The PDK used here is IHP SG13G2 with a modified .lib file: the timing, capacitance and power values were changed, while the .lef, .gds and wire RC files are unchanged. All results below are for the modified .lib, and differ from what the original PDK gives.

===== src/rtl/sched_pkg.sv =====
// Types and defaults shared by the non-zero monitor, the linear-rate calculator
// and the scheduler.
package sched_pkg;

  typedef enum logic [1:0] {
    IDLE  = 2'd0,
    COUNT = 2'd1,
    DONE  = 2'd2
  } nz_state_t;

  localparam int CNT_WIDTH_DEFAULT = 16;
  localparam int LANES_DEFAULT     = 4;

endpackage


===== src/rtl/nz_lane_popcount.sv =====
// Counts the non-zero elements among the lowest `lanes` lanes of one beat.
module nz_lane_popcount #(
  parameter int LANES      = 4,
  parameter int DATA_WIDTH = 16
) (
  input  logic [LANES*DATA_WIDTH-1:0] act_dat,
  input  logic [$clog2(LANES+1)-1:0]  lanes,
  output logic [$clog2(LANES+1)-1:0]  count
);

  localparam int PW = $clog2(LANES + 1);

  always_comb begin
    count = '0;
    for (int i = 0; i < LANES; i++) begin
      if ((PW'(i) < lanes) && (|act_dat[i*DATA_WIDTH +: DATA_WIDTH])) begin
        count = count + PW'(1);
      end
    end
  end

endmodule


===== src/rtl/nz_count_monitor.sv =====
// Counts non-zero activations of one layer and presents the num_nonzeros/shape
// pair until the consumer takes it.
module nz_count_monitor
  import sched_pkg::*;
#(
  parameter int DATA_WIDTH = 16,
  parameter int LANES      = LANES_DEFAULT,
  parameter int CNT_WIDTH  = CNT_WIDTH_DEFAULT
) (
  input  logic                        clk,
  input  logic                        reset,
  input  logic                        layer_vld,
  input  logic [CNT_WIDTH-1:0]        layer_shape,
  output logic                        layer_rdy,
  input  logic                        act_vld,
  input  logic [LANES*DATA_WIDTH-1:0] act_dat,
  output logic                        act_rdy,
  output logic                        nz_vld,
  output logic [CNT_WIDTH-1:0]        nz_dat,
  output logic [CNT_WIDTH-1:0]        shape_dat,
  input  logic                        nz_rdy,
  output logic                        overflow
);

  localparam int PW = $clog2(LANES + 1);

  nz_state_t            state;
  logic [CNT_WIDTH-1:0] remaining;
  logic [CNT_WIDTH-1:0] acc;
  logic [CNT_WIDTH-1:0] shape_q;
  logic                 ovf_q;
  logic [PW-1:0]        lanes;
  logic [PW-1:0]        pop;
  logic [CNT_WIDTH:0]   sat_sum;
  logic [CNT_WIDTH-1:0] rem_next;

  // Returns {saturated, value}; the add is done one bit wider to catch the carry.
  function automatic logic [CNT_WIDTH:0] sat_add(input logic [CNT_WIDTH-1:0] a,
                                                 input logic [PW-1:0]        p);
    logic [CNT_WIDTH:0] sum;
    sum = {1'b0, a} + {{(CNT_WIDTH+1-PW){1'b0}}, p};
    if (sum[CNT_WIDTH]) begin
      return {1'b1, {CNT_WIDTH{1'b1}}};
    end
    return {1'b0, sum[CNT_WIDTH-1:0]};
  endfunction

  always_comb begin
    if (remaining >= CNT_WIDTH'(LANES)) begin
      lanes = PW'(LANES);
    end else begin
      lanes = remaining[PW-1:0];
    end
  end

  nz_lane_popcount #(
    .LANES      (LANES),
    .DATA_WIDTH (DATA_WIDTH)
  ) u_popcount (
    .act_dat (act_dat),
    .lanes   (lanes),
    .count   (pop)
  );

  assign sat_sum  = sat_add(acc, pop);
  assign rem_next = remaining - CNT_WIDTH'(lanes);

  always_ff @(posedge clk) begin
    if (reset) begin
      state     <= IDLE;
      remaining <= '0;
      acc       <= '0;
      shape_q   <= '0;
      ovf_q     <= 1'b0;
    end else begin
      case (state)
        IDLE: begin
          if (layer_vld) begin
            shape_q   <= layer_shape;
            remaining <= layer_shape;
            acc       <= '0;
            ovf_q     <= 1'b0;
            state     <= (layer_shape == '0) ? DONE : COUNT;
          end
        end
        COUNT: begin
          if (act_vld) begin
            acc       <= sat_sum[CNT_WIDTH-1:0];
            remaining <= rem_next;
            if (sat_sum[CNT_WIDTH]) begin
              ovf_q <= 1'b1;
            end
            if (rem_next == '0) begin
              state <= DONE;
            end
          end
        end
        DONE: begin
          if (nz_rdy) begin
            state <= IDLE;
          end
        end
        default: state <= IDLE;
      endcase
    end
  end

  assign layer_rdy = (state == IDLE);
  assign act_rdy   = (state == COUNT);
  assign nz_vld    = (state == DONE);
  assign nz_dat    = acc;
  assign shape_dat = shape_q;
  assign overflow  = ovf_q;

endmodule


===== config.mk =====
export PLATFORM = ihp-sg13g2
export DESIGN_NAME = nz_count_monitor
export DESIGN_NICKNAME = d
export VERILOG_FILES = /design/src/rtl/sched_pkg.sv /design/src/rtl/nz_lane_popcount.sv /design/src/rtl/nz_count_monitor.sv
export SDC_FILE = /design/constraint.sdc
export NUM_CORES = 1
export LEC_CHECK = 0
export BUFFER_PORTS_ARGS = -buffer_cell sg13g2_buf_2
export CELL_PAD_IN_SITES_DETAIL_PLACEMENT = 1
export CELL_PAD_IN_SITES_GLOBAL_PLACEMENT = 2
export CORE_UTILIZATION = 32
export DETAILED_ROUTE_END_ITERATION = 12
export GPL_ROUTABILITY_DRIVEN = 0
export GPL_TIMING_DRIVEN = 0
export LIB_FILES = /design/modified/sg13g2_stdcell_typ_1p20V_25C.lib
export PLACE_DENSITY = 0.87
export SLEW_MARGIN = 25
export SYNTH_ARGS = -nofsm -noshare
export SYNTH_HDL_FRONTEND = slang
export SYNTH_SLANG_ARGS = --single-unit

===== constraint.sdc =====
create_clock -name clk -period 3.8 [get_ports clk]
set_input_delay 0.19 -clock clk [delete_from_list [all_inputs] [get_ports clk]]
set_output_delay 0.19 -clock clk [all_outputs]
set_load 0.02 [all_outputs]

===== ihp-sg13g2_excerpts/config.mk =====
# Some lines of ihp-sg13g2/config.mk
# A value set with ?= is a default, which the design's own settings replace.
export DONT_USE_CELLS += \
sg13g2_lgcp_1 \
sg13g2_sighold \
sg13g2_slgcp_1 \
sg13g2_dfrbp_2
export MIN_ROUTING_LAYER    ?= Metal2
export MAX_ROUTING_LAYER    ?= Metal5

===== ihp-sg13g2_excerpts/tech.lef =====
# Some lines of ihp-sg13g2/lef/sg13g2_tech.lef
LAYER Metal2
  TYPE ROUTING ;
  DIRECTION VERTICAL ;
  PITCH 0.48 ;
  WIDTH 0.20 ;
END Metal2
LAYER Metal3
  TYPE ROUTING ;
  DIRECTION HORIZONTAL ;
  PITCH 0.42 ;
  WIDTH 0.20 ;
END Metal3
LAYER Metal4
  TYPE ROUTING ;
  DIRECTION VERTICAL ;
  PITCH 0.48 ;
  WIDTH 0.20 ;
END Metal4
LAYER Metal5
  TYPE ROUTING ;
  DIRECTION HORIZONTAL ;
  PITCH 0.42 ;
  WIDTH 0.20 ;
END Metal5
# Some lines of ihp-sg13g2/lef/sg13g2_stdcell.lef
SITE CoreSite
  CLASS CORE ;
  SIZE 0.48 BY 3.78 ;
END CoreSite

===== ihp-sg13g2_excerpts/setRC.tcl =====
# Some lines of ihp-sg13g2/setRC.tcl
# kohm/um and pF/um, for estimates until the routed wires are extracted.
set_layer_rc -layer Metal2 -resistance 2.53519E-03 -capacitance 1.69121E-04
set_layer_rc -layer Metal3 -resistance 1.54329E-03 -capacitance 1.82832E-04
set_layer_rc -layer Metal4 -resistance 6.31424E-04 -capacitance 1.66454E-04
set_layer_rc -layer Metal5 -resistance 6.84051E-04 -capacitance 8.57431E-05
set_wire_rc -signal -resistance 2.07259E-03 -capacitance 1.73072E-04
set_wire_rc -clock -resistance 2.48603E-03 -capacitance 1.44812E-04

===== ihp-sg13g2_excerpts/modified/cells.lib =====
/* modified .lib (not the original values) */
/* Excerpt of the modified library that the flow read. It holds, for a selection of cell families,
   the type with the most total area after synthesis of the first run. It also covers part of the
   worst setup path after layout of the first run. Some of that path's arcs have their delay table,
   with only the index points near the path's slews and loads. Further tables are examples, with
   their first few index points only. Other cells, attributes and tables are omitted. */
/* /design/modified/sg13g2_stdcell_typ_1p20V_25C.lib (modified) */
library (sg13g2_stdcell_typ_1p20V_25C) {
  delay_model : table_lookup;
  capacitive_load_unit (1,pf);
  leakage_power_unit : "1pW";
  time_unit : "1ns";
  voltage_unit : "1V";
  input_threshold_pct_fall : 50;
  input_threshold_pct_rise : 50;
  nom_voltage : 1.2;
  output_threshold_pct_fall : 50;
  output_threshold_pct_rise : 50;
  slew_lower_threshold_pct_fall : 20;
  slew_lower_threshold_pct_rise : 20;
  slew_upper_threshold_pct_fall : 80;
  slew_upper_threshold_pct_rise : 80;
  power_lut_template (POWER_7x7ds1) {
    variable_1 : input_transition_time;
    variable_2 : total_output_net_capacitance;
  }
  lu_table_template (TIMING_DELAY_7x7ds1) {
    variable_1 : input_net_transition;
    variable_2 : total_output_net_capacitance;
  }
  power_lut_template (passive_POWER_7x1ds1) {
    variable_1 : input_transition_time;
  }
  cell (sg13g2_a21oi_1) {
    area : 9.072;
    cell_leakage_power : 78.9891;
    pin (Y) {
      direction : "output";
      function : "!((A1*A2)+B1)";
      max_capacitance : 0.3;
      timing () {
        related_pin : "A1";
        timing_sense : negative_unate;
        timing_type : combinational;
        cell_rise (TIMING_DELAY_7x7ds1) {
          index_1 ("0.0186, 0.0966");
          index_2 ("0.001, 0.0234");
          values ( \
            "0.0661434, 0.251971", \
            "0.102433, 0.297738" \
          );
        }
      }
      internal_power () {
        related_pin : "B1";
        rise_power (POWER_7x7ds1) {
          index_1 ("0.0186, 0.0966, 0.174");
          index_2 ("0.001, 0.0234, 0.039");
          values ( \
            "0.00377017, 0.0045224, 0.00445301", \
            "0.00367024, 0.00410402, 0.00418476", \
            "0.00392914, 0.00397532, 0.00407536" \
          );
        }
      }
    }
    pin (A1) {
      direction : "input";
      capacitance : 0.0030742;
      rise_capacitance : 0.00304564;
      fall_capacitance : 0.00310276;
    }
    pin (A2) {
      direction : "input";
      capacitance : 0.00311048;
      rise_capacitance : 0.00315774;
      fall_capacitance : 0.00306322;
    }
    pin (B1) {
      direction : "input";
      capacitance : 0.00293586;
      rise_capacitance : 0.00300778;
      fall_capacitance : 0.00286395;
    }
  }
  cell (sg13g2_and4_1) {
    area : 14.5152;
    cell_leakage_power : 68.359;
    pin (X) {
      direction : "output";
      function : "(A*B*C*D)";
      max_capacitance : 0.3;
      timing () {
        related_pin : "A";
        timing_sense : positive_unate;
        timing_type : combinational;
        cell_rise (TIMING_DELAY_7x7ds1) {
          index_1 ("0.0186, 0.0966, 0.174");
          index_2 ("0.001, 0.0234, 0.039");
          values ( \
            "0.163848, 0.283176, 0.348794", \
            "0.207158, 0.327475, 0.392976", \
            "0.242532, 0.364169, 0.430106" \
          );
        }
      }
    }
    pin (A) {
      direction : "input";
      capacitance : 0.00334138;
      rise_capacitance : 0.00332252;
      fall_capacitance : 0.00336023;
    }
    pin (B) {
      direction : "input";
      capacitance : 0.00351906;
      rise_capacitance : 0.00356767;
      fall_capacitance : 0.00347045;
    }
    pin (C) {
      direction : "input";
      capacitance : 0.00351258;
      rise_capacitance : 0.00357431;
      fall_capacitance : 0.00345085;
    }
    pin (D) {
      direction : "input";
      capacitance : 0.0035238;
      rise_capacitance : 0.00359884;
      fall_capacitance : 0.00344875;
    }
  }
  cell (sg13g2_buf_1) {
    area : 7.2576;
    cell_leakage_power : 82.7377;
    pin (X) {
      direction : "output";
      function : "A";
      max_capacitance : 0.3;
    }
    pin (A) {
      direction : "input";
      capacitance : 0.00325928;
      rise_capacitance : 0.00330153;
      fall_capacitance : 0.00321703;
    }
  }
  cell (sg13g2_buf_2) {
    area : 9.072;
    pin (X) {
      direction : "output";
      function : "A";
      max_capacitance : 0.6;
      timing () {
        related_pin : "A";
        timing_sense : positive_unate;
        timing_type : combinational;
        cell_fall (TIMING_DELAY_7x7ds1) {
          index_1 ("0.0186, 0.0966, 0.174, 0.3294");
          index_2 ("0.001, 0.0468, 0.078");
          values ( \
            "0.0732572, 0.147082, 0.189247", \
            "0.116794, 0.192179, 0.234446", \
            "0.145418, 0.223088, 0.26554", \
            "0.185801, 0.26918, 0.311562" \
          );
        }
      }
    }
    pin (A) {
      direction : "input";
      capacitance : 0.00377173;
      rise_capacitance : 0.00383472;
      fall_capacitance : 0.00370875;
    }
  }
  cell (sg13g2_dfrbpq_1) {
    area : 48.9888;
    cell_leakage_power : 199.101;
    pin (Q) {
      direction : "output";
      function : "IQ";
      max_capacitance : 0.3;
      timing () {
        related_pin : "CLK";
        timing_sense : non_unate;
        timing_type : rising_edge;
        cell_fall (TIMING_DELAY_7x7ds1) {
          index_1 ("0.0186, 0.0966, 0.174");
          index_2 ("0.0234, 0.039");
          values ( \
            "0.26558, 0.309538", \
            "0.313503, 0.357636", \
            "0.345576, 0.38966" \
          );
        }
      }
    }
    pin (CLK) {
      direction : "input";
      capacitance : 0.00387755;
      rise_capacitance : 0.00415709;
      fall_capacitance : 0.00355142;
      internal_power () {
        rise_power (passive_POWER_7x1ds1) {
          index_1 ("0.0186, 0.0966");
          values ( \
            "0.0182272, 0.0175898" \
          );
        }
      }
    }
    pin (D) {
      direction : "input";
      capacitance : 0.00198747;
      rise_capacitance : 0.00197334;
      fall_capacitance : 0.00200161;
    }
    pin (RESET_B) {
      direction : "input";
      capacitance : 0.00712132;
      rise_capacitance : 0.00713523;
      fall_capacitance : 0.00710973;
    }
    ff (IQ,IQN) {
      clear : "RESET_B'";
      clocked_on : "CLK";
      next_state : "D";
    }
  }
  cell (sg13g2_inv_1) {
    area : 5.4432;
    cell_leakage_power : 30.2415;
    pin (Y) {
      direction : "output";
      function : "!(A)";
      max_capacitance : 0.3;
      timing () {
        related_pin : "A";
        timing_sense : negative_unate;
        timing_type : combinational;
        cell_rise (TIMING_DELAY_7x7ds1) {
          index_1 ("0.0186, 0.0966");
          index_2 ("0.001, 0.0234, 0.039");
          values ( \
            "0.0287906, 0.118856, 0.179392", \
            "0.0557668, 0.178331, 0.241279" \
          );
        }
      }
    }
    pin (A) {
      direction : "input";
      capacitance : 0.00401443;
      rise_capacitance : 0.00408688;
      fall_capacitance : 0.00394199;
    }
  }
  cell (sg13g2_mux2_1) {
    area : 18.144;
    cell_leakage_power : 184.754;
    pin (X) {
      direction : "output";
      function : "(!S*A0)+(S*A1)";
      max_capacitance : 0.3;
      timing () {
        related_pin : "A0";
        timing_sense : positive_unate;
        timing_type : combinational;
        cell_rise (TIMING_DELAY_7x7ds1) {
          index_1 ("0.0186, 0.0966");
          index_2 ("0.001, 0.0234");
          values ( \
            "0.0707639, 0.134018", \
            "0.102573, 0.166126" \
          );
        }
      }
    }
    pin (A0) {
      direction : "input";
      capacitance : 0.00280836;
      rise_capacitance : 0.00285124;
      fall_capacitance : 0.00276546;
    }
    pin (A1) {
      direction : "input";
      capacitance : 0.00291346;
      rise_capacitance : 0.00295617;
      fall_capacitance : 0.00287074;
    }
    pin (S) {
      direction : "input";
      capacitance : 0.00510081;
      rise_capacitance : 0.00514756;
      fall_capacitance : 0.00505407;
    }
  }
  cell (sg13g2_nand2_1) {
    area : 7.2576;
    cell_leakage_power : 38.9979;
    pin (Y) {
      direction : "output";
      function : "!(A*B)";
      max_capacitance : 0.3;
      internal_power () {
        related_pin : "B";
        rise_power (POWER_7x7ds1) {
          index_1 ("0.0186, 0.0966, 0.174");
          index_2 ("0.001, 0.0234");
          values ( \
            "0.00266623, 0.00286789", \
            "0.00245771, 0.00268182", \
            "0.00261673, 0.00259753" \
          );
        }
      }
    }
    pin (A) {
      direction : "input";
      capacitance : 0.00317452;
      rise_capacitance : 0.0032204;
      fall_capacitance : 0.00312864;
    }
    pin (B) {
      direction : "input";
      capacitance : 0.00327593;
      rise_capacitance : 0.00340563;
      fall_capacitance : 0.00314622;
    }
  }
  cell (sg13g2_nand4_1) {
    area : 10.8864;
    pin (Y) {
      direction : "output";
      function : "!(A*B*C*D)";
      max_capacitance : 0.3;
      timing () {
        related_pin : "D";
        timing_sense : negative_unate;
        timing_type : combinational;
        cell_fall (TIMING_DELAY_7x7ds1) {
          index_1 ("0.174, 0.3294");
          index_2 ("0.001, 0.0234");
          values ( \
            "0.165715, 0.410601", \
            "0.199762, 0.46376" \
          );
        }
      }
    }
    pin (A) {
      direction : "input";
      capacitance : 0.00315813;
      rise_capacitance : 0.00319272;
      fall_capacitance : 0.00312354;
    }
    pin (B) {
      direction : "input";
      capacitance : 0.00331137;
      rise_capacitance : 0.00341768;
      fall_capacitance : 0.00320506;
    }
    pin (C) {
      direction : "input";
      capacitance : 0.00333198;
      rise_capacitance : 0.00345226;
      fall_capacitance : 0.00321169;
    }
    pin (D) {
      direction : "input";
      capacitance : 0.00329927;
      rise_capacitance : 0.0034334;
      fall_capacitance : 0.00316516;
    }
  }
  cell (sg13g2_nor4_1) {
    area : 10.8864;
    cell_leakage_power : 41.9;
    pin (Y) {
      direction : "output";
      function : "!(A+B+C+D)";
      max_capacitance : 0.3;
    }
    pin (A) {
      direction : "input";
      capacitance : 0.0037633;
      rise_capacitance : 0.00372002;
      fall_capacitance : 0.00380657;
    }
    pin (B) {
      direction : "input";
      capacitance : 0.00378378;
      rise_capacitance : 0.00377228;
      fall_capacitance : 0.00379527;
    }
    pin (C) {
      direction : "input";
      capacitance : 0.00374514;
      rise_capacitance : 0.00376257;
      fall_capacitance : 0.00372768;
    }
    pin (D) {
      direction : "input";
      capacitance : 0.00356906;
      rise_capacitance : 0.00368482;
      fall_capacitance : 0.00345332;
    }
  }
  cell (sg13g2_nor4_2) {
    area : 21.7728;
    pin (Y) {
      direction : "output";
      function : "!(A+B+C+D)";
      max_capacitance : 0.6;
      timing () {
        related_pin : "C";
        timing_sense : negative_unate;
        timing_type : combinational;
        cell_rise (TIMING_DELAY_7x7ds1) {
          index_1 ("0.0966, 0.174");
          index_2 ("0.001, 0.0468, 0.078");
          values ( \
            "0.122075, 0.416187, 0.612287", \
            "0.138945, 0.441932, 0.638285" \
          );
        }
      }
    }
    pin (A) {
      direction : "input";
      capacitance : 0.00725619;
      rise_capacitance : 0.00717236;
      fall_capacitance : 0.00734;
    }
    pin (B) {
      direction : "input";
      capacitance : 0.00720362;
      rise_capacitance : 0.00718176;
      fall_capacitance : 0.00722547;
    }
    pin (C) {
      direction : "input";
      capacitance : 0.0071468;
      rise_capacitance : 0.00718219;
      fall_capacitance : 0.0071114;
    }
    pin (D) {
      direction : "input";
      capacitance : 0.0069728;
      rise_capacitance : 0.00720554;
      fall_capacitance : 0.00674007;
    }
  }
  cell (sg13g2_o21ai_1) {
    area : 9.072;
    cell_leakage_power : 60.7872;
    pin (Y) {
      direction : "output";
      function : "!((A1+A2)*B1)";
      max_capacitance : 0.3;
      timing () {
        related_pin : "A2";
        timing_sense : negative_unate;
        timing_type : combinational;
        cell_rise (TIMING_DELAY_7x7ds1) {
          index_1 ("0.0186, 0.0966");
          index_2 ("0.001, 0.0234");
          values ( \
            "0.0871409, 0.322382", \
            "0.130967, 0.375468" \
          );
        }
      }
    }
    pin (A1) {
      direction : "input";
      capacitance : 0.0034727;
      rise_capacitance : 0.00356811;
      fall_capacitance : 0.00337729;
    }
    pin (A2) {
      direction : "input";
      capacitance : 0.00344082;
      rise_capacitance : 0.00363337;
      fall_capacitance : 0.00324827;
    }
    pin (B1) {
      direction : "input";
      capacitance : 0.00330592;
      rise_capacitance : 0.00339861;
      fall_capacitance : 0.00321323;
    }
  }
  cell (sg13g2_or4_1) {
    area : 14.5152;
    cell_leakage_power : 65.7778;
    pin (X) {
      direction : "output";
      function : "(A+B+C+D)";
      max_capacitance : 0.3;
      timing () {
        related_pin : "A";
        timing_sense : positive_unate;
        timing_type : combinational;
        cell_rise (TIMING_DELAY_7x7ds1) {
          index_1 ("0.0186, 0.0966, 0.174");
          index_2 ("0.001, 0.0234");
          values ( \
            "0.055391, 0.112497", \
            "0.0907166, 0.147697", \
            "0.115127, 0.17312" \
          );
        }
      }
    }
    pin (A) {
      direction : "input";
      capacitance : 0.00251021;
      rise_capacitance : 0.00252299;
      fall_capacitance : 0.00249744;
    }
    pin (B) {
      direction : "input";
      capacitance : 0.00242224;
      rise_capacitance : 0.00245628;
      fall_capacitance : 0.0023882;
    }
    pin (C) {
      direction : "input";
      capacitance : 0.00239046;
      rise_capacitance : 0.00243991;
      fall_capacitance : 0.00234102;
    }
    pin (D) {
      direction : "input";
      capacitance : 0.00231082;
      rise_capacitance : 0.00241197;
      fall_capacitance : 0.00220967;
    }
  }
  cell (sg13g2_tiehi) {
    area : 7.2576;
    cell_leakage_power : 25.5491;
    pin (L_HI) {
      direction : "output";
      function : "1";
    }
  }
  cell (sg13g2_xnor2_1) {
    area : 14.5152;
    cell_leakage_power : 99.3312;
    pin (Y) {
      direction : "output";
      function : "!(A^B)";
      max_capacitance : 0.3;
      timing () {
        related_pin : "A";
        timing_sense : non_unate;
        timing_type : combinational;
        cell_rise (TIMING_DELAY_7x7ds1) {
          index_1 ("0.0186, 0.0966, 0.174");
          index_2 ("0.001, 0.0234");
          values ( \
            "0.0620116, 0.212513", \
            "0.0934091, 0.249185", \
            "0.112914, 0.280858" \
          );
        }
      }
    }
    pin (A) {
      direction : "input";
      capacitance : 0.00832025;
      rise_capacitance : 0.00836937;
      fall_capacitance : 0.00827113;
    }
    pin (B) {
      direction : "input";
      capacitance : 0.0075307;
      rise_capacitance : 0.00756222;
      fall_capacitance : 0.00749917;
    }
  }
}

(results with the modified .lib)
# [Use of the excerpt's cells after synthesis of the first run]
[synth_cell_usage] cell_type="dfrbpq_1" n=51 total_area_um2=2498.4
[synth_cell_usage] cell_type="nand2_1" n=50 total_area_um2=362.9
[synth_cell_usage] cell_type="a21oi_1" n=36 total_area_um2=326.6
[synth_cell_usage] cell_type="nor4_1" n=30 total_area_um2=326.6
[synth_cell_usage] cell_type="o21ai_1" n=26 total_area_um2=235.9
[synth_cell_usage] cell_type="mux2_1" n=8 total_area_um2=145.2
[synth_cell_usage] cell_type="inv_1" n=20 total_area_um2=108.9
[synth_cell_usage] cell_type="nand4_1" n=10 total_area_um2=108.9
[synth_cell_usage] cell_type="buf_1" n=14 total_area_um2=101.6
[synth_cell_usage] cell_type="and4_1" n=6 total_area_um2=87.1
[synth_cell_usage] cell_type="or4_1" n=4 total_area_um2=58.1
[synth_cell_usage] cell_type="nor4_2" n=2 total_area_um2=43.5
[synth_cell_usage] cell_type="xnor2_1" n=2 total_area_um2=29.0
[synth_cell_usage] cell_type="tiehi" n=1 total_area_um2=7.3
[synth_cell_usage] cell_type="types not in the excerpt (21)" n=133 total_area_um2=1335.0
[synth_cell_usage] cell_type="all cells" n=393 total_area_um2=5774.9

# [Worst setup path after layout of the first run, arc by arc]
# With extracted wires. A load is pins plus wire; the timer also models wire resistance, so a delay can differ from the table's value at that load.
[layout_path_start] kind="reg-to-reg" launch_clk_at_ns=0.3191
[layout_arcs] cell_type="dfrbpq_1" pins="CLK to Q" edge_in_out="rise to fall" wire_delay_in_ns=0.0000 input_transition_ns=0.0671 output_load_pF=0.0306 cell_delay_ns=0.3152 t_out_ns=0.6342
[layout_arcs] cell_type="nor4_2" pins="C to Y" edge_in_out="fall to rise" wire_delay_in_ns=0.0005 input_transition_ns=0.1260 output_load_pF=0.0278 cell_delay_ns=0.3020 t_out_ns=0.9368
[layout_arcs] cell_type="nand4_1" pins="D to Y" edge_in_out="rise to fall" wire_delay_in_ns=0.0007 input_transition_ns=0.3024 output_load_pF=0.0048 cell_delay_ns=0.2385 t_out_ns=1.1760
[layout_arcs] cell_type="buf_2" pins="A to X" edge_in_out="fall to fall" wire_delay_in_ns=0.0000 input_transition_ns=0.1621 output_load_pF=0.0221 cell_delay_ns=0.1763 t_out_ns=1.3524
[layout_arcs] cell_type="o21ai_1" pins="A2 to Y" edge_in_out="fall to rise" wire_delay_in_ns=0.0006 input_transition_ns=0.0593 output_load_pF=0.0104 cell_delay_ns=0.2103 t_out_ns=1.5632
[layout_arcs] cell_type="nand3b_1" pins="A_N to Y" edge_in_out="rise to rise" wire_delay_in_ns=0.0001 input_transition_ns=0.2036 output_load_pF=0.0110 cell_delay_ns=0.1896 t_out_ns=1.7529
[layout_arcs] cell_type="nand3_1" pins="C to Y" edge_in_out="rise to fall" wire_delay_in_ns=0.0001 input_transition_ns=0.0900 output_load_pF=0.0134 cell_delay_ns=0.2079 t_out_ns=1.9610
[layout_arcs] cell_type="o21ai_1" pins="B1 to Y" edge_in_out="fall to rise" wire_delay_in_ns=0.0001 input_transition_ns=0.2158 output_load_pF=0.0255 cell_delay_ns=0.3089 t_out_ns=2.2700
[layout_arcs] cell_type="nand3_1" pins="A to Y" edge_in_out="rise to fall" wire_delay_in_ns=0.0005 input_transition_ns=0.4117 output_load_pF=0.0189 cell_delay_ns=0.3809 t_out_ns=2.6514
[layout_arcs] cell_type="buf_4" pins="A to X" edge_in_out="fall to fall" wire_delay_in_ns=0.0003 input_transition_ns=0.3197 output_load_pF=0.0197 cell_delay_ns=0.2063 t_out_ns=2.8579
[layout_arcs] cell_type="buf_1" pins="A to X" edge_in_out="fall to fall" wire_delay_in_ns=0.0001 input_transition_ns=0.0503 output_load_pF=0.0436 cell_delay_ns=0.1999 t_out_ns=3.0580
[layout_arcs] cell_type="nor4_1" pins="C to Y" edge_in_out="fall to rise" wire_delay_in_ns=0.0009 input_transition_ns=0.1678 output_load_pF=0.0051 cell_delay_ns=0.1985 t_out_ns=3.2574
[layout_arcs] cell_type="o21ai_1" pins="A1 to Y" edge_in_out="rise to fall" wire_delay_in_ns=0.0000 input_transition_ns=0.1649 output_load_pF=0.0051 cell_delay_ns=0.1621 t_out_ns=3.4195
[layout_capture] arrival_time_ns=3.4196 t_required_ns=3.9665 path_slack_ns=0.5470

(results with the modified .lib)
==> results.sh, run 1 <==
export IMPL_outcome="finished, final reports clean"
export IMPL_post_synth_inst_count=393
export IMPL_post_route_cell_area_um2=7532
export IMPL_wl_metal2_um=9563
export IMPL_crit_reg2reg_capture="nz_dat[6]"
export IMPL_global_route_usage_metal4_pct=0.03184
export IMPL_critical_path_class="flip-flop to flip-flop"
export IMPL_finalCriticalPeriod_ns=3.253
export IMPL_placement_io_buffers=120
export IMPL_crit_required_ns=3.97
export IMPL_number_of_antenna_violations_at_the_first_check_in_global_routing=0
export IMPL_htreeDepth=3
export IMPL_clock_power_share_pct=14.6
export IMPL_pin_count=121
export IMPL_synth_comb_area_leader="simple AND/OR/NAND/NOR gates"
export IMPL_number_of_nets_in_the_layout=679
export IMPL_detailroute_wirelength_metal3_um=7419
export IMPL_sequential_cell_area_um2=2498
export IMPL_grt_pass1_wl_um=26220
export IMPL_reg2reg_slack_ns=0.55
export IMPL_dpl_instance_area_um2=7350
export IMPL_placement_rows=35
export IMPL_r2r_cells=12
export IMPL_report_final_hold_viol_count=0
export IMPL_hold_class="input port to flip-flop"
export IMPL_worst_slew_margin_rel_pct=83.58
export IMPL_power_switching_uw=368.1
export IMPL_grt_util_metal3_pct=12.12
export IMPL_grt_util_metal2_pct=21.17
export IMPL_detailroute_via_count=3604
export IMPL_number_of_antenna_diodes=0
export IMPL_numCtsBuffers=9
export IMPL_swShare_pct=19.30
export IMPL_worst_tran_pin_value_ns=0.4117
export IMPL_placed_cells=580
export IMPL_synthesis_area_per_instance_um2=14.70
export IMPL_fillerInstances=1339
export IMPL_ir_worst_vdd_uv=2326
export IMPL_drt_total_wl_um=17310
export IMPL_post_drt_wl_per_cell_um=29.00
export IMPL_drt_drc_violations_left=0
export IMPL_root_buffer="sg13g2_buf_4"
export IMPL_synth_xor_area_share_pct=0.5027
export IMPL_grt_util_all_layers_pct=8.077
export IMPL_area_growth_syn_to_layout_pct=30.41
export IMPL_count_of_routing_violations_after_the_opening_detailed_route_iteration=222
export IMPL_clock_sink_count=51
export IMPL_synth_simple_gate_area_share_pct=32.52
export IMPL_post_cts_hold_buffer_count=0
export IMPL_worstPathMaxFanout=8
export IMPL_tritoncts_clock_tree="done"
export IMPL_worst_r2r_startpoint="remaining[9]"
export IMPL_hp_start="layer_shape[10]"
export IMPL_first_global_vias=3668
export IMPL_power_internal_mw=1.539
export IMPL_clkLatencyLatePin_ns=0.33
export IMPL_viasPerCell=6.037
export IMPL_die_w_um=169.3
export IMPL_grt_start_max_net_pins=9
export IMPL_die_area_um2=28680
export IMPL_firstDrtPassIters=4
export IMPL_grt_remaining_overflow=0
export IMPL_multiInputGateArea_um2=2992
export IMPL_fmax_mhz=307.4
export IMPL_hold_depth=3
export IMPL_critPathLaunchType="flip-flop"
export IMPL_portion_of_the_clock_cycle_consumed_by_the_worst_path_in_the_final_layout_pct=85.61
export IMPL_cts_clk_slew_worst_paths_ns=0.07
export IMPL_core_box_area_um2=17720
export IMPL_rsz0062_at_grt="no"
export IMPL_synthDistinctLibCells=35
export IMPL_final_cells=597
export IMPL_power_frac_seq_pct=67.5
export IMPL_synth_compound_area_share_pct=16.27
export IMPL_cts_resized=0
export IMPL_ant_nets=0
export IMPL_power_per_cell_area_nw_per_um2=253.2
export IMPL_synth_mux_area_share_pct=2.514
export IMPL_max_clock_path_buffers=2
export IMPL_metal4_wirelength_um=323
export IMPL_worst_ep_arrival_time_ns=3.42
export IMPL_drv_slew=0
export IMPL_clock_skew_final_ns=0.007341
export IMPL_synth_seq_area_share_pct=43.26
export IMPL_die_h_um=169.3
export IMPL_p_leak_nw=277.8
export IMPL_setup_violations_final=0
export IMPL_global_route_peak_usage_layer="Metal2"
export IMPL_mapped_area_um2=5775
export IMPL_combinational_group_share_of_total_power_pct=17.9
export IMPL_hpwl_um=14280
export IMPL_postSynthRegisterBits=51
export IMPL_nWellTaps=0
export IMPL_drive_above_1_share_pct=23.95
export IMPL_initial_core_util_pct=32.60
export IMPL_ys_warn_count=1
export IMPL_post_cts_setup_inserts=0
export IMPL_hold_path_endpoint="shape_dat[10]"
export IMPL_fin_tns_setup_ns=0
export IMPL_maxCapViolations=0
export IMPL_worst_setup_path_end_kind="flip-flop"
export IMPL_drv_fanout=0
[placed cells by master (no fill, tap or decap)]
master and count:
sg13g2_tiehi 51, sg13g2_a21oi_1 36, sg13g2_nor3_1 17, sg13g2_a21oi_2 1, sg13g2_dfrbpq_1 51, sg13g2_a22oi_1 10, sg13g2_nand3b_1 3, sg13g2_xnor2_1 2
sg13g2_mux2_1 8, sg13g2_and4_1 6, sg13g2_or3_1 1, sg13g2_or4_1 4, sg13g2_nand4_1 10, sg13g2_a221oi_1 14, sg13g2_buf_2 121, sg13g2_nand2_1 50
sg13g2_inv_1 25, sg13g2_nor4_2 2, sg13g2_buf_4 12, sg13g2_buf_1 33, sg13g2_and3_1 2, sg13g2_buf_8 1, sg13g2_o21ai_1 26, sg13g2_nand3_1 14
sg13g2_a21o_1 4, sg13g2_or2_1 6, sg13g2_nor2_2 1, sg13g2_nor4_1 30, sg13g2_nor2_1 33, sg13g2_nor2b_1 4, sg13g2_and2_1 8, sg13g2_and2_2 1
sg13g2_or2_2 1, sg13g2_nand2b_1 6, sg13g2_nand2_2 1, sg13g2_nor3_2 2
[sequential cells by signal (all words and copies together) (netlist names)]
signal and flops:
nz_dat 16, remaining 16, shape_dat 16, state 2, overflow 1
[power groups by stage]
stage                     Clock, mW  Combinational (mW)  Sequential [mW]
after CTS                     0.288               0.335             1.29
after global placement            0               0.314             1.31
after detailed placement          0               0.334             1.31
after global routing          0.311               0.368             1.29
final                         0.279               0.341             1.29
after floorplan                   0               0.206             1.31
[layer usage]
layer | share of wire, % | vias to the layer above
Metal5 | 0.035 | -
Metal4 | 1.9 | 2
Metal3 | 43 | 75
Metal2 | 55 | 1691
Metal1 | - | 1836
[cells in the mapped netlist (all sizes together)]
cell	number	share of area (%)
a21o	4	0.88
a21oi	37	5.9
a221oi	14	3.5
a22oi	10	1.9
and2	9	1.4
and3	2	0.44
and4	6	1.5
buf	18	2.9
dfrbpq	51	43
inv	20	1.9
mux2	8	2.5
nand2	51	6.5
nand2b	6	0.94
nand3	14	2.2
nand3b	3	0.66
nand4	10	1.9
nor2	34	4.3
nor2b	4	0.63
nor3	19	3.2
nor4	32	6.4
o21ai	26	4.1
or2	7	1.1
or3	1	0.22
or4	4	1.0
tiehi	1	0.13
xnor2	2	0.50
[how the worst max path moves through the flow]
| stage | depth (start not counted) | slack (ns) | endpoint | from |
|---|---|---|---|---|
| after floorplan | 10 | 1.17 | nz_dat[14] | remaining[5] |
| after global placement | 10 | 0.59 | nz_dat[11] | remaining[9] |
| after detailed placement | 11 | 0.26 | nz_dat[11] | remaining[9] |
| after CTS | 11 | 0.22 | nz_dat[11] | remaining[9] |
| after global routing | 12 | 0.23 | nz_dat[6] | remaining[9] |
| final | 12 | 0.55 | nz_dat[6] | remaining[9] |
[area by class of cell]
| cell class | instances | area share (%) |
|---|---|---|
| timing repair buffer | 140 | 16.41 |
| clock buffer | 9 | 1.735 |
| inverter | 20 | 1.445 |
| buffer | 18 | 2.240 |
| tie | 51 | 4.914 |
| sequential | 51 | 33.17 |
| clock inverter | 5 | 0.3614 |
| multi-input combinational | 303 | 39.73 |
[metrics by stage]
stage,hold WS (ns),utilization (%),power (mW),worst slack (ns)
after CTS,0.1162,42.38,1.910,0.2222
after global placement,0.4013,40.79,1.625,0.5873
after detailed placement,0.4087,41.48,1.646,0.2563
final,0.1281,42.51,1.907,0.5470
after floorplan,0.3451,-,1.518,1.173
after global routing,0.08995,42.51,1.966,0.2287
[cell families (layout without fill, tap and decap cells)]
group,after synthesis,after routing
DFF,51,51
muxes,8,8
xor gates and xnor gates,2,2
other,1,51
AOI/OAI and AO/OA,91,91
buffers and inverters,38,192
and+or+nand+nor,202,202
[critical path, cell delays in order, from the launching register on]
cell             delay [ns]
sg13g2_dfrbpq_1        0.32
sg13g2_nor4_2          0.30
sg13g2_nand4_1         0.24
sg13g2_buf_2           0.18
sg13g2_o21ai_1         0.21
sg13g2_nand3b_1        0.19
sg13g2_nand3_1         0.21
sg13g2_o21ai_1         0.31
sg13g2_nand3_1         0.38
sg13g2_buf_4           0.21
sg13g2_buf_1           0.20
sg13g2_nor4_1          0.20
sg13g2_o21ai_1         0.16
Power figures use the tool's default switching activity.
==> inputs of run 2 (changes only) <==
--- a/config.mk
+++ b/config.mk
@@ -13,8 +13,10 @@
 export GPL_ROUTABILITY_DRIVEN = 0
 export GPL_TIMING_DRIVEN = 0
 export LIB_FILES = /design/modified/sg13g2_stdcell_typ_1p20V_25C.lib
-export PLACE_DENSITY = 0.87
+export PLACE_DENSITY = 0.86
+export RECOVER_POWER = 50
 export SLEW_MARGIN = 25
 export SYNTH_ARGS = -nofsm -noshare
 export SYNTH_HDL_FRONTEND = slang
+export SYNTH_HIERARCHICAL = 1
 export SYNTH_SLANG_ARGS = --single-unit
(results with the modified .lib)
==> run 2 against run 1 <==
Net effect:
- flip-flop and latch count is the same
- design area grew 2.6%
- sequential power is essentially flat
- register-to-register slack lost 0.24 ns
- global-route usage shrank 0.29 points
- power grew 3.2%
- die area grew 2.3%
- clock-buffer cell count is the same
- synthesized area grew 2.9%
- maximum frequency shrank 6.9%
- hold slack lost 0.015 ns
- non-clock buffer count grew 5
- highest routed layer unchanged
==> results.sh, run 2 <==
export IMPL_outcome="finished, final reports clean"
export IMPL_synthDistinctLibCells=31
export IMPL_mapped_area_um2=5940
export IMPL_clkLatencyLatePin_ns=0.33
export IMPL_firstDrtPassIters=4
export IMPL_portion_of_the_clock_cycle_consumed_by_the_worst_path_in_the_final_layout_pct=91.94
export IMPL_clock_sink_count=51
export IMPL_nWellTaps=0
export IMPL_critical_path_class="flip-flop to flip-flop"
export IMPL_total_power_mw=1.968
export IMPL_grt_pass1_wl_um=25940
export IMPL_timing_critical_path_slowest_cell_delay_ns=0.34
export IMPL_clock_skew_final_ns=0.008464
export IMPL_post_route_cell_area_um2=7729
export IMPL_fillerInstances=1354
export IMPL_detailroute_via_count=3532
export IMPL_number_of_nets_in_the_layout=699
export IMPL_cts_clk_slew_worst_paths_ns=0.07
export IMPL_grt_start_max_net_pins=9
export IMPL_final_cells=617
export IMPL_p_leak_nw=277.5
export IMPL_hold_depth=3
export IMPL_maxCapViolations=0
export IMPL_report_final_hold_viol_count=0
export IMPL_max_clock_path_buffers=2
export IMPL_worst_slew_margin_rel_pct=82.69
export IMPL_worst_tran_pin_value_ns=0.4340
export IMPL_final_core_util_pct=43.01
export IMPL_hold_class="input port to flip-flop"
export IMPL_ant_nets=0
export IMPL_netlist_top_cell_by_area="sg13g2_dfrbpq_1"
export IMPL_metal4_wirelength_um=280
export IMPL_cp_num_cells=17
export IMPL_number_of_antenna_diodes=0
export IMPL_synth_cells_most_frequent="58 x sg13g2_nand2_1, 55 x sg13g2_a21oi_1, 51 x sg13g2_dfrbpq_1"
export IMPL_drv_slew=0
export IMPL_htreeDepth=3
export IMPL_power_per_cell_area_nw_per_um2=254.6
export IMPL_rsz0062_at_grt="no"
export IMPL_die_area_um2=29330
export IMPL_die_h_um=171.3
export IMPL_root_buffer="sg13g2_buf_4"
export IMPL_grt_util_all_layers_pct=7.782
export IMPL_numCtsBuffers=9
export IMPL_worstPathMaxFanout=8
export IMPL_layout_cells_most_common="sg13g2_buf_2"
export IMPL_placement_io_buffers=119
export IMPL_dominant_synthesized_flop_cell="sg13g2_dfrbpq_1"
export IMPL_ir_worst_vdd_uv=2821
export IMPL_viasPerCell=5.724
export IMPL_crit_buf_inv=5
export IMPL_synth_most_common_cell="sg13g2_nand2_1"
export IMPL_synth_seq_area_share_pct=42.06
export IMPL_core_box_area_um2=17970
export IMPL_initial_core_util_pct=33.05
export IMPL_drt_total_wl_um=17080
export IMPL_proportion_of_netlist_area_held_by_the_largest_area_contributor_pct=42.06
export IMPL_worst_setup_path_end_kind="flip-flop"
export IMPL_hpwl_um=14210
export IMPL_post_drt_wl_per_cell_um=27.68
export IMPL_number_of_antenna_violations_at_the_first_check_in_global_routing=0
export IMPL_dpl_instance_area_um2=7521
export IMPL_crit_required_ns=3.95
export IMPL_die_w_um=171.3
export IMPL_placed_cells=597
export IMPL_critPathLaunchType="flip-flop"
export IMPL_count_of_routing_violations_after_the_opening_detailed_route_iteration=212
export IMPL_detailroute_wirelength_metal3_um=7933
export IMPL_postSynthRegisterBits=51
export IMPL_drv_fanout=0
export IMPL_timing_critical_path_max_delay_family="simple AND/OR/NAND/NOR gates"
export IMPL_placement_rows=35
export IMPL_grt_remaining_overflow=0
export IMPL_fin_tns_setup_ns=0
export IMPL_setup_violations_final=0
export IMPL_ys_warn_count=4
export IMPL_wl_metal2_um=8861
export IMPL_layout_cells_most_common_list="88 x sg13g2_buf_2, 75 x sg13g2_buf_1, 55 x sg13g2_nand2_1, 55 x sg13g2_a21oi_1"
export IMPL_finalCriticalPeriod_ns=3.494
export IMPL_netlist_top_cells_area="sg13g2_dfrbpq_1 42%, sg13g2_a21oi_1 8.4%, sg13g2_nand2_1 7.1%"
export IMPL_area_growth_syn_to_layout_pct=30.12
export IMPL_drive_above_1_share_pct=19.77
export IMPL_r2r_cells=17
export IMPL_crit_path_cell_trace="nor4_2, nand2_2, nor2_2, inv_2, buf_1, or2_1, o21ai_1, mux2_1, xnor2_1, and2_1, a221oi_1, buf_2, buf_1, nor4_2, buf_2, o21ai_1, a21oi_1"
export IMPL_post_cts_hold_buffer_count=0
export IMPL_synthesis_area_per_instance_um2=14.52
export IMPL_first_global_vias=3767
export IMPL_pin_count=121
export IMPL_slowest_stage="sg13g2_dfrbpq_1"
export IMPL_tritoncts_clock_tree="done"
export IMPL_drt_drc_violations_left=0
export IMPL_worst_ep_arrival_time_ns=3.64
export IMPL_fmax_mhz=286.2
export IMPL_post_synth_inst_count=409
-- run 2: cell count changes in the layout (fill, tap and decap cells not counted), moves of 5 or more --
cell,before,now
sg13g2_nor4_1,30,17
sg13g2_inv_1,25,18
sg13g2_nand2_1,50,55
sg13g2_nor2_1,33,24
sg13g2_buf_2,121,88
sg13g2_and2_1,8,14
sg13g2_a21oi_1,36,55
sg13g2_a221oi_1,14,7
sg13g2_nor4_2,2,16
sg13g2_and4_1,6,0
sg13g2_buf_1,33,75
-- run 2: tightest hold or removal path: stages --
cell and delay [ns]:
sg13g2_buf_2 0.09, sg13g2_nand2_1 0.05, sg13g2_o21ai_1 0.07
-- run 2: layout make-up --
cell class	count	area, um2	share of cell area [%]
tie	51	370.1	4.789
sequential	51	2498	32.32
clock inverter	5	27.22	0.3521
timing repair buffer	144	1201	15.54
multi-input combinational	324	3282	42.46
buffer	19	141.5	1.831
clock buffer	9	130.6	1.690
inverter	14	78.02	1.009
-- run 2: cells by family (layout without fill, tap and decap cells) --
family	count (synthesis)	count (layout)	share of synthesized area (%)
AND/OR/NAND/NOR	214	214	34.79
AO/OA/AOI/OAI	99	99	16.24
other	1	51	0.1222
multiplexers	6	6	1.833
XOR/XNOR	5	5	1.222
flip-flops	51	51	42.06
buffers and inverters	33	191	3.727
-- run 2: repair_timing --
action	in CTS	in global routing
pin swaps	1	4
setup endpoints to repair	17	17
setup buffers	3	3
resized for setup	2	8
-- run 2: final timing paths --
kind / from / end / slack, ns
worst max-delay path: remaining[8] / nz_dat[1] / 0.31
worst min-delay path: layer_shape[0] / remaining[0] / 0.11
worst max register to register: remaining[8] / nz_dat[1] / 0.31
worst min register to register: shape_dat[4] / shape_dat[4] / 0.43
-- run 2: where the power goes --
| part | total [mW] | internal (mW) | switching [mW] |
|---|---|---|---|
| clock | 0.278 | 0.121 | 0.158 |
| combinational | 0.389 | 0.169 | 0.220 |
| sequential | 1.30 | 1.27 | 0.0295 |
-- run 2: per-stage QoR --
| stage | hold WS, ns | setup WS [ns] |
|---|---|---|
| after floorplan | 0.3331 | 0.5780 |
| after global placement | 0.4018 | -0.09877 |
| after global routing | 0.09642 | 0.003841 |
| after CTS | 0.1084 | 0.004407 |
| after detailed placement | 0.4117 | -0.3076 |
| final | 0.1128 | 0.3064 |
-- run 2: metal layers --
metal / part of all wire, % / up-vias / track usage [%]
Metal5: 0.0059 / - / 0
Metal4: 1.6 / 2 / 0
Metal3: 46 / 55 / 12.63
Metal2: 52 / 1585 / 19.15
Metal1: - / 1890 / -
==> inputs of run 3 (changes only) <==
--- a/config.mk
+++ b/config.mk
@@ -5,7 +5,9 @@
 export SDC_FILE = /design/constraint.sdc
 export NUM_CORES = 1
 export LEC_CHECK = 0
+export ABC_AREA = 1
 export BUFFER_PORTS_ARGS = -buffer_cell sg13g2_buf_2
+export CAP_MARGIN = 20
 export CELL_PAD_IN_SITES_DETAIL_PLACEMENT = 1
 export CELL_PAD_IN_SITES_GLOBAL_PLACEMENT = 2
 export CORE_UTILIZATION = 32
@@ -13,7 +15,7 @@
 export GPL_ROUTABILITY_DRIVEN = 0
 export GPL_TIMING_DRIVEN = 0
 export LIB_FILES = /design/modified/sg13g2_stdcell_typ_1p20V_25C.lib
-export PLACE_DENSITY = 0.86
+export PLACE_DENSITY = 0.87
 export RECOVER_POWER = 50
 export SLEW_MARGIN = 25
 export SYNTH_ARGS = -nofsm -noshare
(results with the modified .lib)
==> run 3 against run 2 <==
Net effect:
- the run now ends with setup timing unresolved
- non-clock buffer count up 55
- clock power up 52%
- critical endpoint is now nz_dat[9]
- sequential power up 17%
- global-route usage up 0.48 points
- flip-flop and latch count unchanged
- critical path depth up 13
- worst setup slack worse by 0.39 ns
==> results.sh, run 3 <==
export IMPL_outcome="complete, but fails checks"
export IMPL_violations="setup timing"
export IMPL_synth_cells_most_frequent="88 x sg13g2_nor2_1, 51 x sg13g2_dfrbpq_1, 47 x sg13g2_inv_1"
export IMPL_fillerInstances=1466
export IMPL_ir_worst_vdd_uv=6138
export IMPL_max_clock_path_buffers=2
export IMPL_worst_r2r_startpoint="remaining[6]"
export IMPL_synthesis_area_per_instance_um2=13.48
export IMPL_post_route_cell_area_um2=8615
export IMPL_post_cts_hold_buffer_count=0
export IMPL_die_area_um2=30390
export IMPL_hold_depth=3
export IMPL_root_buffer="sg13g2_buf_8"
export IMPL_reg2reg_slack_ns=-0.08
export IMPL_core_box_area_um2=18880
export IMPL_crit_top_cell="sg13g2_nor2b_2"
export IMPL_p_leak_nw=277.1
export IMPL_worst_tran_pin_value_ns=0.3747
export IMPL_htreeDepth=3
export IMPL_hold_class="input port to flip-flop"
export IMPL_placement_rows=36
export IMPL_maxCapViolations=0
export IMPL_synth_seq_area_share_pct=40.22
export IMPL_critical_path_class="flip-flop to flip-flop"
export IMPL_fmax_mhz=257.5
export IMPL_drv_slew=0
export IMPL_netlist_top_cells_area="sg13g2_dfrbpq_1 40%, sg13g2_nor2_1 10%, sg13g2_nor2b_1 6.1%"
export IMPL_ys_warn_count=4
export IMPL_tritoncts_clock_tree="done"
export IMPL_pin_count=121
export IMPL_initial_core_util_pct=32.91
export IMPL_hold_path_endpoint="shape_dat[10]"
export IMPL_number_of_nets_in_the_layout=811
export IMPL_layout_cells_most_common="sg13g2_buf_1"
export IMPL_r2r_cells=30
export IMPL_final_setup_worst_slack_ns=-0.08368
export IMPL_drt_drc_violations_left=0
export IMPL_dominant_synthesized_flop_cell="sg13g2_dfrbpq_1"
export IMPL_ant_nets=0
export IMPL_post_drt_wl_per_cell_um=24.94
export IMPL_grt_remaining_overflow=0
export IMPL_placement_io_buffers=120
export IMPL_slowest_stage="sg13g2_dfrbpq_2"
export IMPL_setup_violations_final=15
export IMPL_number_of_antenna_diodes=0
export IMPL_final_cells=729
export IMPL_hpwl_um=13690
export IMPL_number_of_antenna_violations_at_the_first_check_in_global_routing=0
export IMPL_grt_util_all_layers_pct=8.266
export IMPL_worst_slew_margin_rel_pct=85.06
export IMPL_viasPerCell=5.036
export IMPL_report_final_hold_viol_count=0
export IMPL_drive_above_1_share_pct=27.30
export IMPL_fin_tns_setup_ns=-0.9574
export IMPL_rsz0062_at_grt="yes"
export IMPL_total_power_mw=3.278
export IMPL_timing_critical_path_slowest_cell_delay_ns=0.25
export IMPL_mapped_area_um2=6213
export IMPL_grt_start_max_net_pins=9
export IMPL_worst_setup_path_end_kind="flip-flop"
export IMPL_clock_skew_final_ns=0.01101
export IMPL_die_w_um=174.3
export IMPL_placed_cells=646
export IMPL_portion_of_the_clock_cycle_consumed_by_the_worst_path_in_the_final_layout_pct=102.2
export IMPL_worstPathMaxFanout=4
export IMPL_first_global_vias=4013
export IMPL_clkLatencyLatePin_ns=0.26
export IMPL_synthDistinctLibCells=37
export IMPL_finalCriticalPeriod_ns=3.884
export IMPL_critPathLaunchType="flip-flop"
export IMPL_drv_fanout=0
export IMPL_detailroute_via_count=3671
export IMPL_crit_reg2reg_capture="nz_dat[9]"
export IMPL_power_per_cell_area_nw_per_um2=380.5
export IMPL_crit_required_ns=3.91
export IMPL_post_synth_inst_count=461
export IMPL_die_h_um=174.3
export IMPL_cts_clk_slew_worst_paths_ns=0.05
export IMPL_hp_start="layer_shape[10]"
export IMPL_area_growth_syn_to_layout_pct=38.67
export IMPL_postSynthRegisterBits=51
export IMPL_netlist_top_cell_by_area="sg13g2_dfrbpq_1"
export IMPL_drt_total_wl_um=18180
export IMPL_nWellTaps=0
export IMPL_detailedPlace_worstSlack_ns=-0.7990
export IMPL_proportion_of_netlist_area_held_by_the_largest_area_contributor_pct=40.22
export IMPL_grt_pass1_wl_um=28450
export IMPL_synth_most_common_cell="sg13g2_nor2_1"
export IMPL_firstDrtPassIters=5
export IMPL_numCtsBuffers=9
export IMPL_clock_sink_count=51
export IMPL_worst_ep_arrival_time_ns=3.99
export IMPL_layout_cells_most_common_list="120 x sg13g2_buf_1, 95 x sg13g2_buf_2, 81 x sg13g2_nor2_1"
export IMPL_dpl_instance_area_um2=7773
export IMPL_count_of_routing_violations_after_the_opening_detailed_route_iteration=121
[run 3: changes by cell type after synthesis, moves of 15 or more]
cell,change
sg13g2_nand2_1,-27
sg13g2_nor2b_1,+35
sg13g2_nor2b_2,+18
sg13g2_nand3_1,-15
sg13g2_inv_1,+34
sg13g2_nor2_2,+27
sg13g2_nor2_1,+62
sg13g2_a21oi_1,-32
sg13g2_o21ai_1,-15
[run 3: critical path: cells and delay by family, from the launching register on]
kind	cells	cell delay (ns)
AOI/OAI and AO/OA	1	0.13
xor gates and xnor gates	1	0.24
and+or+nand+nor	22	2.51
DFF	1	0.25
buffers and inverters	6	0.61
[run 3: stage by stage]
step           hold slack (ns)  utilization [%]
6_report                0.1811            45.64
3_5_place_dp            0.3937            41.18
4_1_cts                 0.1658            45.96
2_1_floorplan           0.3339                -
3_3_place_gp            0.3843            40.60
5_1_grt                 0.1472            45.64
[run 3: what timing repair did]
item,4_1_cts,5_1_grt
pin swaps,15,15
setup endpoints to repair,17,28
gates cloned,0,0
hold endpoints to repair,0,0
gates resized for setup,29,7
setup buffers,80,16
[run 3: final cells by class]
type	instances	area [um2]	share of cell area, %
tie	51	370.1	4.297
buffer	14	128.8	1.495
multi-input combinational	345	3391	39.36
timing repair buffer	204	1687	19.59
clock buffer	9	212.3	2.464
clock inverter	5	27.22	0.3159
inverter	50	292.1	3.391
sequential	51	2506	29.09
[run 3: routing by layer]
metal	up-vias	global-route usage, %	routed length [um]
Metal1	2002	-	-
Metal2	1606	23.00	10900
Metal3	61	11.07	6877
Metal4	2	0.5372	392
Metal5	-	0	6
[run 3: cell families after synthesis]
logic type | after synthesis | synth area share, %
xor gates and xnor gates | 13 | 3.038
other | 1 | 0.1168
buffers and inverters | 64 | 6.601
DFF | 51 | 40.22
and+or+nand+nor | 282 | 41.77
AOI/OAI and AO/OA | 50 | 8.261
[run 3: how the worst max path moves through the flow]
stage / start / end
2_1_floorplan: remaining[4] / nz_dat[10]
3_3_place_gp: remaining[4] / nz_dat[2]
3_5_place_dp: remaining[4] / nz_dat[12]
4_1_cts: remaining[4] / state[0]
5_1_grt: remaining[6] / nz_dat[12]
6_report: remaining[6] / nz_dat[9]
[run 3: where the power goes]
| part | switching (mW) | internal, mW |
|---|---|---|
| Combinational | 0.686 | 0.646 |
| Clock | 0.187 | 0.236 |
| Sequential | 0.0649 | 1.46 |
| Total | 0.938 | 2.34 |
